<file path="config.mk">
export PLATFORM = asap7
export DESIGN_NAME = apb_cmd_master_flat
export DESIGN_NICKNAME = d
export VERILOG_FILES = /design/src/rtl/apb_cmd_master_pkg.sv /design/src/rtl/apb_cmd_master_if.sv /design/src/rtl/apb_req_fifo.sv /design/src/rtl/apb_cmd_master.sv /design/src/flat_wrapper.sv
export SDC_FILE = /design/constraint.sdc
export NUM_CORES = 1
export LEC_CHECK = 0
export BUFFER_PORTS_ARGS = -buffer_cell BUFx2_ASAP7_75t_R
export CORE_ASPECT_RATIO = 0.9
export CORE_MARGIN = 1
export CORE_UTILIZATION = 59
export CORNER = TC
export CTS_BUF_LIST = BUFx16f_ASAP7_75t_R
export DETAILED_ROUTE_END_ITERATION = 8
export GPL_ROUTABILITY_DRIVEN = 0
export PLACE_DENSITY = 0.82
export SYNTH_ARGS = -nofsm -noshare
export SYNTH_HDL_FRONTEND = slang
export SYNTH_SLANG_ARGS = --single-unit
</file>
<file path="constraint.sdc">
# times in ps, capacitances in fF
create_clock -name PCLK -period 285 [get_ports PCLK]
set_clock_uncertainty 10 [all_clocks]
set_input_delay 42.75 -clock PCLK [delete_from_list [all_inputs] [get_ports PCLK]]
set_output_delay 42.75 -clock PCLK [all_outputs]
set_load 2 [all_outputs]
</file>
<file path="src/rtl/apb_cmd_master_pkg.sv">
// apb_cmd_master_pkg: shared FSM encoding, default widths and request-entry sizing
//   state_e  - bridge FSM states (2 bits)
//   entry_w  - width of a queued request {write, addr, wdata}
package apb_cmd_master_pkg;
  localparam int DEF_ADDR_W = 8;
  localparam int DEF_DATA_W = 8;
  localparam int DEF_FIFO_DEPTH = 4;
  localparam int DEF_TIMEOUT = 16;
  typedef enum logic [1:0] {
    ST_IDLE   = 2'd0,
    ST_SETUP  = 2'd1,
    ST_ACCESS = 2'd2,
    ST_RESP   = 2'd3
  } state_e;
  function automatic int entry_w(input int aw, input int dw);
    return 1 + aw + dw;
  endfunction
endpackage

</file>
<file path="src/rtl/apb_cmd_master_if.sv">
// apb_cmd_master_if: request/response handshake plus APB3 bus of the command master
//   req_*   - request offered to the bridge (req_ready returned)
//   rsp_*   - response returned by the bridge (rsp_ready consumed)
//   P*      - APB3 master outputs and slave returns
//   master  - bridge view; slave - requester/peripheral view
interface apb_cmd_master_if import apb_cmd_master_pkg::*; #(
  parameter int ADDR_W = DEF_ADDR_W,
  parameter int DATA_W = DEF_DATA_W
) ();
  logic              req_valid;
  logic              req_ready;
  logic              req_write;
  logic [ADDR_W-1:0] req_addr;
  logic [DATA_W-1:0] req_wdata;
  logic              rsp_valid;
  logic              rsp_ready;
  logic [DATA_W-1:0] rsp_rdata;
  logic              rsp_err;
  logic              PSEL;
  logic              PENABLE;
  logic              PWRITE;
  logic [ADDR_W-1:0] PADDR;
  logic [DATA_W-1:0] PWDATA;
  logic [DATA_W-1:0] PRDATA;
  logic              PREADY;
  logic              PSLVERR;
  modport master (
    input  req_valid, req_write, req_addr, req_wdata, rsp_ready, PRDATA, PREADY, PSLVERR,
    output req_ready, rsp_valid, rsp_rdata, rsp_err, PSEL, PENABLE, PWRITE, PADDR, PWDATA
  );
  modport slave (
    output req_valid, req_write, req_addr, req_wdata, rsp_ready, PRDATA, PREADY, PSLVERR,
    input  req_ready, rsp_valid, rsp_rdata, rsp_err, PSEL, PENABLE, PWRITE, PADDR, PWDATA
  );
endinterface

</file>
<file path="src/rtl/apb_req_fifo.sv">
// apb_req_fifo: synchronous request FIFO with registered full/empty
//   PCLK/PRESERN - clock, synchronous active-low reset
//   push_i/wdata_i - write strobe and entry (ignored when full)
//   pop_i/rdata_o  - read strobe and head entry (ignored when empty)
//   full_o/empty_o - registered status flags
module apb_req_fifo import apb_cmd_master_pkg::*; #(
  parameter int W = entry_w(DEF_ADDR_W, DEF_DATA_W),
  parameter int DEPTH = DEF_FIFO_DEPTH
) (
  input  logic         PCLK,
  input  logic         PRESERN,
  input  logic         push_i,
  input  logic [W-1:0] wdata_i,
  input  logic         pop_i,
  output logic [W-1:0] rdata_o,
  output logic         full_o,
  output logic         empty_o
);
  localparam int AW = $clog2(DEPTH);
  logic [W-1:0] mem_q [DEPTH];
  logic [AW:0] wp_q, wp_d, rp_q, rp_d;
  logic full_q, empty_q, do_push, do_pop;
  assign do_push = push_i && !full_q;
  assign do_pop = pop_i && !empty_q;
  assign wp_d = wp_q + {{AW{1'b0}}, do_push};
  assign rp_d = rp_q + {{AW{1'b0}}, do_pop};
  // Pointers carry one extra MSB: equal low bits with differing MSB means full.
  always_ff @(posedge PCLK) begin
    if (!PRESERN) begin
      wp_q <= '0;
      rp_q <= '0;
      full_q <= 1'b0;
      empty_q <= 1'b1;
    end else begin
      wp_q <= wp_d;
      rp_q <= rp_d;
      empty_q <= wp_d == rp_d;
      full_q <= wp_d == {~rp_d[AW], rp_d[AW-1:0]};
    end
  end
  always_ff @(posedge PCLK) begin
    if (do_push) mem_q[wp_q[AW-1:0]] <= wdata_i;
  end
  assign rdata_o = mem_q[rp_q[AW-1:0]];
  assign full_o = full_q;
  assign empty_o = empty_q;
endmodule

</file>
<file path="src/rtl/apb_cmd_master.sv">
// apb_cmd_master: APB3 master bridge issuing single queued read/write transfers
//   PCLK    - bus clock
//   PRESERN - synchronous active-low reset
//   bus     - request/response handshake and APB3 signals (master modport)
module apb_cmd_master import apb_cmd_master_pkg::*; #(
  parameter int ADDR_W = DEF_ADDR_W,
  parameter int DATA_W = DEF_DATA_W,
  parameter int FIFO_DEPTH = DEF_FIFO_DEPTH,
  parameter int TIMEOUT = DEF_TIMEOUT
) (
  input logic PCLK,
  input logic PRESERN,
  apb_cmd_master_if.master bus
);
  localparam int EW = entry_w(ADDR_W, DATA_W);
  localparam int CW = TIMEOUT > 0 ? $clog2(TIMEOUT + 1) : 1;
  state_e state_q, state_d;
  logic psel_q, psel_d, penable_q, penable_d, pwrite_q, pwrite_d;
  logic [ADDR_W-1:0] paddr_q, paddr_d;
  logic [DATA_W-1:0] pwdata_q, pwdata_d, rdata_q, rdata_d;
  logic rsp_valid_q, rsp_valid_d, rsp_err_q, rsp_err_d;
  logic [CW-1:0] cnt_q, cnt_d;
  logic [EW-1:0] head;
  logic full, empty, pop, timed_out;
  apb_req_fifo #(.W(EW), .DEPTH(FIFO_DEPTH)) u_fifo (
    .PCLK    (PCLK),
    .PRESERN (PRESERN),
    .push_i  (bus.req_valid),
    .wdata_i ({bus.req_write, bus.req_addr, bus.req_wdata}),
    .pop_i   (pop),
    .rdata_o (head),
    .full_o  (full),
    .empty_o (empty)
  );
  assign timed_out = (TIMEOUT > 0) && (cnt_q == CW'(TIMEOUT - 1));
  always_comb begin
    state_d = state_q;
    psel_d = psel_q;
    penable_d = penable_q;
    pwrite_d = pwrite_q;
    paddr_d = paddr_q;
    pwdata_d = pwdata_q;
    rdata_d = rdata_q;
    rsp_valid_d = rsp_valid_q;
    rsp_err_d = rsp_err_q;
    cnt_d = cnt_q;
    pop = 1'b0;
    unique case (state_q)
      ST_IDLE: if (!empty) begin
        pop = 1'b1;
        psel_d = 1'b1;
        penable_d = 1'b0;
        pwrite_d = head[EW-1];
        paddr_d = head[DATA_W +: ADDR_W];
        pwdata_d = head[EW-1] ? head[DATA_W-1:0] : '0;
        state_d = ST_SETUP;
      end
      ST_SETUP: begin
        penable_d = 1'b1;
        cnt_d = '0;
        state_d = ST_ACCESS;
      end
      ST_ACCESS: if (bus.PREADY || timed_out) begin
        psel_d = 1'b0;
        penable_d = 1'b0;
        rdata_d = (bus.PREADY && !pwrite_q) ? bus.PRDATA : '0;
        rsp_err_d = bus.PREADY ? bus.PSLVERR : 1'b1;
        rsp_valid_d = 1'b1;
        state_d = ST_RESP;
      end else begin
        cnt_d = (TIMEOUT > 0) ? cnt_q + 1'b1 : cnt_q;
      end
      ST_RESP: if (bus.rsp_ready) begin
        rsp_valid_d = 1'b0;
        state_d = ST_IDLE;
      end
      default: state_d = ST_IDLE;
    endcase
  end
  always_ff @(posedge PCLK) begin
    if (!PRESERN) begin
      state_q <= ST_IDLE;
      psel_q <= 1'b0;
      penable_q <= 1'b0;
      pwrite_q <= 1'b0;
      paddr_q <= '0;
      pwdata_q <= '0;
      rdata_q <= '0;
      rsp_valid_q <= 1'b0;
      rsp_err_q <= 1'b0;
      cnt_q <= '0;
    end else begin
      state_q <= state_d;
      psel_q <= psel_d;
      penable_q <= penable_d;
      pwrite_q <= pwrite_d;
      paddr_q <= paddr_d;
      pwdata_q <= pwdata_d;
      rdata_q <= rdata_d;
      rsp_valid_q <= rsp_valid_d;
      rsp_err_q <= rsp_err_d;
      cnt_q <= cnt_d;
    end
  end
  assign bus.req_ready = !full;
  assign bus.PSEL = psel_q;
  assign bus.PENABLE = penable_q;
  assign bus.PWRITE = pwrite_q;
  assign bus.PADDR = paddr_q;
  assign bus.PWDATA = pwdata_q;
  assign bus.rsp_valid = rsp_valid_q;
  assign bus.rsp_rdata = rdata_q;
  assign bus.rsp_err = rsp_err_q;
endmodule
</file>
<file path="src/flat_wrapper.sv">
// flat-port wrapper written by rule: the top's interface ports become plain ports
module apb_cmd_master_flat import apb_cmd_master_pkg::*;
#(
  parameter int ADDR_W = DEF_ADDR_W,
  parameter int DATA_W = DEF_DATA_W,
  parameter int FIFO_DEPTH = DEF_FIFO_DEPTH,
  parameter int TIMEOUT = DEF_TIMEOUT
)
  (PCLK, PRESERN, bus_req_valid, bus_req_write, bus_req_addr, bus_req_wdata, bus_rsp_ready, bus_PRDATA, bus_PREADY, bus_PSLVERR, bus_req_ready, bus_rsp_valid, bus_rsp_rdata, bus_rsp_err, bus_PSEL, bus_PENABLE, bus_PWRITE, bus_PADDR, bus_PWDATA);
  apb_cmd_master_if #(.ADDR_W(ADDR_W), .DATA_W(DATA_W)) bus_i ();
  input logic PCLK;
  input logic PRESERN;
  input wire logic [$bits(bus_i.req_valid)-1:0] bus_req_valid;
  input wire logic [$bits(bus_i.req_write)-1:0] bus_req_write;
  input wire logic [$bits(bus_i.req_addr)-1:0] bus_req_addr;
  input wire logic [$bits(bus_i.req_wdata)-1:0] bus_req_wdata;
  input wire logic [$bits(bus_i.rsp_ready)-1:0] bus_rsp_ready;
  input wire logic [$bits(bus_i.PRDATA)-1:0] bus_PRDATA;
  input wire logic [$bits(bus_i.PREADY)-1:0] bus_PREADY;
  input wire logic [$bits(bus_i.PSLVERR)-1:0] bus_PSLVERR;
  output wire logic [$bits(bus_i.req_ready)-1:0] bus_req_ready;
  output wire logic [$bits(bus_i.rsp_valid)-1:0] bus_rsp_valid;
  output wire logic [$bits(bus_i.rsp_rdata)-1:0] bus_rsp_rdata;
  output wire logic [$bits(bus_i.rsp_err)-1:0] bus_rsp_err;
  output wire logic [$bits(bus_i.PSEL)-1:0] bus_PSEL;
  output wire logic [$bits(bus_i.PENABLE)-1:0] bus_PENABLE;
  output wire logic [$bits(bus_i.PWRITE)-1:0] bus_PWRITE;
  output wire logic [$bits(bus_i.PADDR)-1:0] bus_PADDR;
  output wire logic [$bits(bus_i.PWDATA)-1:0] bus_PWDATA;
  assign bus_i.req_valid = bus_req_valid;
  assign bus_i.req_write = bus_req_write;
  assign bus_i.req_addr = bus_req_addr;
  assign bus_i.req_wdata = bus_req_wdata;
  assign bus_i.rsp_ready = bus_rsp_ready;
  assign bus_i.PRDATA = bus_PRDATA;
  assign bus_i.PREADY = bus_PREADY;
  assign bus_i.PSLVERR = bus_PSLVERR;
  assign bus_req_ready = bus_i.req_ready;
  assign bus_rsp_valid = bus_i.rsp_valid;
  assign bus_rsp_rdata = bus_i.rsp_rdata;
  assign bus_rsp_err = bus_i.rsp_err;
  assign bus_PSEL = bus_i.PSEL;
  assign bus_PENABLE = bus_i.PENABLE;
  assign bus_PWRITE = bus_i.PWRITE;
  assign bus_PADDR = bus_i.PADDR;
  assign bus_PWDATA = bus_i.PWDATA;
  apb_cmd_master #(.ADDR_W(ADDR_W), .DATA_W(DATA_W), .FIFO_DEPTH(FIFO_DEPTH), .TIMEOUT(TIMEOUT)) u_core (.PCLK(PCLK), .PRESERN(PRESERN), .bus(bus_i));
endmodule
</file>
==> results.yml, run 1 <==
critical_path:
  critPathKind: "flop to flop"
  critPathMaxStageDelay_ps: 62
  critPathLaunchType: "flop"
  worstPathArrival_ps: 289
  required_ps: 312
  crit_chain: "OR4x1 > OA21x2 > OR2x2 > OA211x2 > NOR2x1"
  crit_slowest_cell: "DFFHQNx1"
  worst-path-max-fanout: 12
  end_kind: "flop"
global_route:
  grt_pass1_wl_um: 1976
  grt_overflow: 0
  grt_usage_pct: 9.074
  grt_start_max_net_pins: 35
  grt_pass1_vias: 4474
sta:
  post-route-period-util_pct: 91.96
  tightest_slew_ps: 107.1
  tns_ps: 0
  finalSetupViolations: 0
  fmax_mhz: 3815
  rsz0062_at_grt: "no"
  hold_viol_final: 0
  layout_setup_ws_ps: 22.90
  slew-limit-headroom_pct: 66.52
  finalCriticalPeriod_ps: 262.1
  final_max_slew_viol_count: 0
synth:
  synth_top_area_share_pct: 45.34
  synth_cell_type_count: 33
  synth-seq-cells: 112
  seq_area_frac_synth_pct: 45.34
  avgSynthCellArea_sq_um: 0.1286
  synth_common_cells: "DFFHQNx1, INVx1, AO21x1"
  synth_most_common_cell: "DFFHQNx1"
  synth_ff_type: "DFFHQNx1"
  synthCells: 560
  async_flop_share_pct: 0
  netlist_area_sq_um: 72.03
  synth_area_leader_cell: "DFFHQNx1"
  yosys_warnings: 1
  syn_nets: 591
  synth_area_leaders: "DFFHQNx1, AO21x1, OA211x2, NOR2x1, NAND2x1"
route:
  viasPerCell: 6.870
  final_antenna_net_count: 0
  drt_wl_total_um: 1206
  vias: 4761
  wl_m4_um: 102
  drt_iter0_drc: 110
  routed-wl-m3_um: 571
  wl_m2_um: 478
  drc: 0
  wire_per_inst_um: 1.740
  first_pass_iters: 4
clock_tree:
  root_buffer: "BUFx16f"
  hold_buffers: 0
  htree_levels: 3
  cts_tree: "done"
  postCtsSetupBuffers: 0
  numCtsBuffers: 9
  clk_path_buf_depth: 2
  clkLatencyLatePin_ps: 50
  path_clk_slew_ps: 14
  numClockSinks: 112
  ctsResizeCount: 0
power:
  leakagePower_nw: 70.91
  irDropWorstVdd_v: 0.007198
  p_per_area_nw_per_um2: 22450
floorplanning:
  dieHeight_um: 12.48
  dieArea_sq_um: 170.3
  num_rows: 38
  start_util_pct: 60.46
  die_x_um: 13.65
  core-area_sq_um: 119.1
  num_io_pins: 61
placement:
  dp_hpwl_um: 832.1
  dp_worst_setup_slack_ps: 21.75
  portBuffers: 60
finish:
  diodes: 0
  multi_input_area_sq_um: 32.54
  drive_gt1_share_pct: 30.79
  nFillCells: 622
  seqCellArea_sq_um: 32.66
  nets: 643
  areaGrowthSynthToFinish_pct: 12.02
worst_hold_path:
  hold_path.class: "input port to flop"
outcome:
  status: "finished, final reports clean"
run:
  cap_violations: 0
## flip-flops by register name (all words and copies together) (netlist names)
| name | flops |
|---|---|
| u_core.u_fifo.empty_o | 1 |
| u_core.bus.PADDR | 8 |
| u_core.state_q | 2 |
| u_core.cnt_q | 5 |
| u_core.u_fifo.full_o | 1 |
| u_core.bus.rsp_rdata | 8 |
| u_core.bus.PWDATA | 8 |
| u_core.u_fifo.rp_q | 3 |
| u_core.bus.PSEL | 1 |
| u_core.u_fifo.wp_q | 3 |
| u_core.bus.PWRITE | 1 |
| u_core.u_fifo.mem_q | 68 |
| u_core.bus.rsp_err | 1 |
| u_core.bus.PENABLE | 1 |
| u_core.bus.rsp_valid | 1 |
## per-stage QoR
| step | power [mW] | cell area, sq um | std cells | utilization (%) | hold WS (ps) |
|---|---|---|---|---|---|
| after floorplan | 1.298 | 72.03 | 560 | - | 39.72 |
| after global placement | 1.388 | 77.07 | 677 | 64.70 | 56.75 |
| after detailed placement | 1.399 | 77.07 | 677 | 64.70 | 56.53 |
| after CTS | 1.816 | 80.69 | 693 | 67.74 | 3.555 |
| after global routing | 1.868 | 80.69 | 693 | 67.74 | 2.614 |
| final | 1.811 | 80.69 | 693 | 67.74 | 3.788 |
## logic make-up after synthesis
family / Yosys count / synth area share (%)
compound gates: 156 / 22.11
xor+xnor: 8 / 1.842
buf+inv: 115 / 9.474
flops: 112 / 45.34
simple gates: 169 / 21.23
## power breakdown
| part | switching (mW) | leakage [nW] | internal, mW |
|---|---|---|---|
| clock | 0.176 | 5.53 | 0.248 |
| sequential | 0.0938 | 25.4 | 0.699 |
| combinational | 0.279 | 40.0 | 0.316 |
| total | 0.548 | 70.9 | 1.26 |
## layout by cell type (no fill, tap or decap), types with 3 or more instances in the layout
cell type  count
AO32x1         9
OA21x2        13
OR4x1          5
AO21x1        73
NOR2x1        70
OA211x2       53
BUFx3         15
INVx1         77
OR3x1         15
AND2x2        17
AOI21x1        3
XNOR2x2        3
BUFx6f         4
INVx2          3
NAND2x1       39
DFFHQNx1     112
BUFx16f       10
AND3x1        14
BUFx2         60
## critical path, delay by kind of cell, from the launching register on
kind	cells	cell delay (ps)
and+or+nand+nor	3	98
AOI/OAI and AO/OA	2	78
DFF	1	61
## per-layer routing
| metal | part of all wire, % | global-route usage, % | vias to the layer above |
|---|---|---|---|
| M6 | 0 | 0 | 0 |
| M7 | 0 | 0 | - |
| M4 | 8.5 | 2.294 | 53 |
| M5 | 4.4 | 3.920 | 0 |
| M3 | 47 | 17.61 | 226 |
| M2 | 40 | 20.80 | 2539 |
| M1 | - | - | 1943 |
## layout make-up
class	instances	share of cell area, %
flip-flops and latches	112	40.48
multi-input cells	333	40.33
repair buffers	79	7.770
inverters	77	4.192
clock buffers	10	3.975
well taps	76	2.747
clock inverters	6	0.5060
## final timing paths
check | from | end | slack, ps | cells past startpoint
hold / removal | bus_PRDATA[7] | u_core.bus.rsp_rdata[7]$_SDFFE_PN0P_ | 4 | 2
hold reg to reg | u_core.bus.rsp_rdata[7]$_SDFFE_PN0P_ | u_core.bus.rsp_rdata[7]$_SDFFE_PN0P_ | 57 | 2
setup / recovery | u_core.cnt_q[1]$_SDFFE_PN0P_ | u_core.bus.rsp_valid$_SDFFE_PN0P_ | 23 | 5
setup reg to reg | u_core.cnt_q[1]$_SDFFE_PN0P_ | u_core.bus.rsp_valid$_SDFFE_PN0P_ | 23 | 5
No activity file was read; power rests on OpenSTA's default activity.
==> run 2, diff against run 1 <==
CELL_PAD_IN_SITES_DETAIL_PLACEMENT = 1   (was not set)
CELL_PAD_IN_SITES_GLOBAL_PLACEMENT = 2   (was not set)
CORE_UTILIZATION = 39   (was 59)
PLACE_DENSITY = not set   (was 0.82)
PLACE_DENSITY_LB_ADDON = 0.1   (was not set)
==> run 2 against run 1 <==
Global-route usage is 1.8 points lower. Final cell count rose by 2.6%. Design area is 0.45% higher. Highest routed layer unchanged. Clock power fell by 6.8%. Count of clock-buffer cells in the layout shrank 1. Sequential power up 0.5%. Sequential share of layout area is 0.18 points lower. Routed wire length grew 17%. First-iteration DRC count fell by 8.2%. Critical path depth unchanged. Power fell by 1.2%. Core utilization shrank 23 points.
==> results.yml, run 2 (same netlist as run 1, synthesis figures left out) <==
clock_tree:
  clkLatencyLatePin_ps: 49
  ctsResizeCount: 0
  numClockSinks: 112
  root_buffer: "BUFx16f"
  postCtsSetupBuffers: 0
  path_clk_slew_ps: 13
  clk_path_buf_depth: 2
  cts_tree: "done"
  htree_levels: 3
  hold_buffers: 0
  numCtsBuffers: 9
placement:
  portBuffers: 60
  placed_area_sq_um: 77.80
  dp_worst_setup_slack_ps: 13.86
  dp_hpwl_um: 1004
route:
  wl_m4_um: 79
  drt_iter0_drc: 101
  drc: 0
  first_pass_iters: 4
  routed-wl-m3_um: 639
  final_antenna_net_count: 0
  drt_wl_total_um: 1414
  wl_m2_um: 652
  viasPerCell: 6.584
  wire_per_inst_um: 1.989
  vias: 4681
finish:
  layout_commonest_cell: "DFFHQNx1"
  design_area_sq_um: 81.05
  diodes: 0
  largest_register_ff_count: 68
  drive_gt1_share_pct: 30.63
  nets: 644
  final_cell_mix: "DFFHQNx1, INVx1, AO21x1"
  areaGrowthSynthToFinish_pct: 12.53
sta:
  tns_ps: 0
  finalCriticalPeriod_ps: 267.7
  final_max_slew_viol_count: 0
  tightest_slew_ps: 79.67
  finalSetupViolations: 0
  layout_setup_ws_ps: 17.30
  hold-worst-slack_ps: 4.510
  hold_viol_final: 0
  rsz0062_at_grt: "no"
  post-route-period-util_pct: 93.93
  slew-limit-headroom_pct: 75.10
  fmax_mhz: 3736
critical_path:
  end_kind: "flop"
  critPathKind: "flop to flop"
  required_ps: 317
  critPathLaunchType: "flop"
  worst_path_most_repeated_cell: "OA211x2"
  crit_chain: "INVx1 > OA211x2 > AO21x2 > OA211x2 > OA21x2"
  crit_slowest_cell: "DFFHQNx1"
  r2r-start: "u_core.u_fifo.rp_q[0]$_SDFF_PN0_"
  cp-startpoint: "u_core.u_fifo.rp_q[0]$_SDFF_PN0_"
  critPathMaxStageDelay_ps: 83
  worstPathArrival_ps: 300
  worst-path-max-fanout: 9
floorplanning:
  dieArea_sq_um: 243.1
  num_rows: 47
  num_io_pins: 61
  dieHeight_um: 14.89
  die_x_um: 16.32
  start_util_pct: 39.81
  core-area_sq_um: 180.9
run:
  cap_violations: 0
global_route:
  grt_usage_pct: 7.293
  grt_overflow: 0
  grt_pass1_vias: 4546
  grt_start_max_net_pins: 35
  grt_pass1_wl_um: 2278
worst_hold_path:
  min-delay-start: "bus_PRDATA[7]"
  hold_path.class: "input port to flop"
power:
  p_per_area_nw_per_um2: 22080
  p_comb_share_pct: 33.5
  leakagePower_nw: 70.78
  p_total_mw: 1.790
  p_sw_share_pct: 30.77
  pwr-share-seq_pct: 44.5
  netSwitchingPower_mw: 0.5506
  power_frac_clock_pct: 22.1
  irDropWorstVdd_v: 0.005154
  power.internal_mw: 1.239
outcome:
  status: "finished, final reports clean"
## run 2: cell count changes in the layout (fill, tap and decap cells not counted)
cell	change
BUFx6f	+2
INVx3	-2
BUFx16f	-1
BUFx3	-1
INVx1	+1
INVx2	+1
## run 2: through the flow
| step | utilization (%) | instances |
|---|---|---|
| after floorplan | - | 560 |
| after global placement | 43.00 | 696 |
| after detailed placement | 43.00 | 696 |
| after CTS | 44.80 | 711 |
| after global routing | 44.80 | 711 |
| final | 44.80 | 711 |
## run 2: metal layers
metal | GRT usage, % | share of wire [%] | up-vias
M1 | - | - | 1943
M2 | 17.57 | 46 | 2527
M3 | 13.70 | 45 | 160
M4 | 2.461 | 5.6 | 51
M5 | 1.942 | 3.0 | 0
M6 | 0 | 0 | 0
M7 | 0 | 0 | -
## run 2: final cells by class
type	instances	area (sq um)
Clock buffer	9	2.887
Clock inverter	6	0.3645
Fill cell	1146	99.86
Inverter	77	3.383
Multi-Input combinational cell	333	32.54
Sequential cell	112	32.66
Tap cell	94	2.741
Timing Repair Buffer	80	6.474
## run 2: path summary, 6_finish.rpt
kind | to | slack, ps | depth (start not counted)
max | u_core.bus.PWDATA[5]$_SDFFE_PN0P_ | 17 | 5
min | u_core.bus.rsp_rdata[7]$_SDFFE_PN0P_ | 5 | 2
max reg2reg | u_core.bus.PWDATA[5]$_SDFFE_PN0P_ | 17 | 5
min reg2reg | u_core.bus.rsp_rdata[7]$_SDFFE_PN0P_ | 57 | 2
## run 2: critical path, delay by kind of cell (launching register included)
| family | cells | cell delay (ps) |
|---|---|---|
| flops | 1 | 83 |
| buf+inv | 1 | 21 |
| compound gates | 4 | 145 |
## run 2: power groups by stage
| stage | clock network [mW] | logic [mW] | registers [mW] |
|---|---|---|---|
| after floorplan | 0 | 0.506 | 0.792 |
| after global placement | 0 | 0.597 | 0.809 |
| after detailed placement | 0 | 0.602 | 0.810 |
| after CTS | 0.403 | 0.604 | 0.798 |
| after global routing | 0.416 | 0.635 | 0.804 |
| final | 0.395 | 0.599 | 0.796 |
==> run 3, diff against run 2 <==
BUFFER_PORTS_ARGS = not set   (was -buffer_cell BUFx2_ASAP7_75t_R)
CORE_UTILIZATION = 41   (was 39)
DONT_BUFFER_PORTS = 1   (was not set)
==> run 3 against run 2 <==
Register-to-register slack improved by 10 ps. Global-route usage up 0.14 points. Core utilization is 1.0 points higher. Sequential cell count unchanged. First-iteration DRC count decreased by 33%. Count of clock-buffer cells in the layout is 2 higher. Sequential share of layout area increased by 0.92 points. Design area shrank 2.2%. Die area down 4.3%. Critical path type unchanged.
==> results.yml, run 3 (same netlist as run 1, synthesis figures left out) <==
outcome:
  status: "finished, final reports clean"
finish:
  layout_commonest_cell: "DFFHQNx1"
  finalNonFillerCells: 676
  areaGrowthSynthToFinish_pct: 10.08
  nFillCells: 1115
  nets: 610
  final_cell_mix: "DFFHQNx1, INVx1, AO21x1"
  final_core_util_pct: 45.82
  drive_gt1_share_pct: 27.23
  diodes: 0
  largest_register_ff_count: 68
floorplanning:
  num_io_pins: 61
  die_x_um: 15.97
  dieArea_sq_um: 232.8
  core-area_sq_um: 173.0
  dieHeight_um: 14.57
  start_util_pct: 41.62
  num_rows: 46
clock_tree:
  numClockSinks: 112
  htree_levels: 3
  numCtsBuffers: 9
  cts_tree: "done"
  root_buffer: "BUFx16f"
  path_clk_slew_ps: 13
  postCtsSetupBuffers: 0
  clk_path_buf_depth: 2
  clkLatencyLatePin_ps: 49
placement:
  portBuffers: 0
  dp.cells: 633
  dp_hpwl_um: 916.9
sta:
  fmax_mhz: 3886
  slew-limit-headroom_pct: 69.27
  hold-worst-slack_ps: 2.195
  rsz0062_at_grt: "no"
  tns_ps: 0
  tightest_slew_ps: 98.33
  hold_viol_final: 0
  finalCriticalPeriod_ps: 257.3
  post-route-period-util_pct: 90.29
  final_max_slew_viol_count: 0
  finalSetupViolations: 0
worst_hold_path:
  hold_path.class: "input port to flop"
route:
  final_antenna_net_count: 0
  wl_m2_um: 602
  wl_m4_um: 95
  drc: 0
  wire_per_inst_um: 2.041
  first_pass_iters: 3
  viasPerCell: 6.646
  drt_iter0_drc: 68
  drt_wl_total_um: 1380
  vias: 4493
  routed-wl-m3_um: 647
power:
  leakagePower_nw: 67.88
  irDropWorstVdd_v: 0.005979
  p_per_area_nw_per_um2: 22880
critical_path:
  critPathLaunchType: "flop"
  required_ps: 314
  worst-path-max-fanout: 12
  critPathKind: "flop to flop"
  end_kind: "flop"
  worstPathArrival_ps: 286
global_route:
  grt_overflow: 0
  grt_pass1_vias: 4314
  grt_start_max_net_pins: 41
  grt_usage_pct: 7.438
  grt_pass1_wl_um: 2205
run:
  cap_violations: 0
[run 3: repair_timing]
item / CTS / global route
resized for setup: 0 / 0
hold buffers: 27 / 0
endpoints found under the hold margin: 95 / 0
[run 3: critical path, stage by stage (launching register included)]
cell	delay (ps)
DFFHQNx1	61
OR4x1	48
OA21x2	32
OR2x2	39
OA211x2	46
NOR2x1	10
[run 3: worst paths after layout]
| check | startpoint | to | slack [ps] | depth (start not counted) |
|---|---|---|---|---|
| worst max-delay path | u_core.cnt_q[1]$_SDFFE_PN0P_ | u_core.bus.rsp_valid$_SDFFE_PN0P_ | 28 | 5 |
| worst min-delay path | PRESERN | u_core.cnt_q[2]$_SDFFE_PN0P_ | 2 | 2 |
| worst max register to register | u_core.cnt_q[1]$_SDFFE_PN0P_ | u_core.bus.rsp_valid$_SDFFE_PN0P_ | 28 | 5 |
| worst min register to register | u_core.u_fifo.mem_q[3][16]$_DFFE_PP_ | u_core.u_fifo.mem_q[3][16]$_DFFE_PP_ | 58 | 2 |
[run 3: metrics by stage]
stage	power, mW	instance area, sq um	worst slack [ps]
after floorplan	1.298	72.03	28.33
after global placement	1.362	73.18	23.53
after detailed placement	1.367	73.18	20.87
after CTS	1.830	79.29	25.37
after global routing	1.878	79.29	18.94
final	1.814	79.29	27.66
[run 3: area by class of cell]
cell class	instances	area, sq um	share of cell area, %
multi-input combinational	333	32.54	41.04
inverter	77	3.383	4.266
tap	92	2.683	3.384
clock buffer	11	3.528	4.450
sequential	112	32.67	41.21
timing repair buffer	46	3.864	4.873
clock inverter	5	0.6124	0.7723
[run 3: power breakdown]
part,internal (mW),switching [mW]
sequential,0.699,0.0907
combinational,0.294,0.276
clock,0.272,0.182
[run 3: layer usage]
metal  global-route usage, %  share of wire [%]  vias up
M3                     14.78                 47      139
M7                         0                  0        -
M6                         0                  0        0
M1                         -                  -     1877
M5                     1.537                2.5        0
M4                     3.068                6.9       34
M2                     16.76                 44     2443
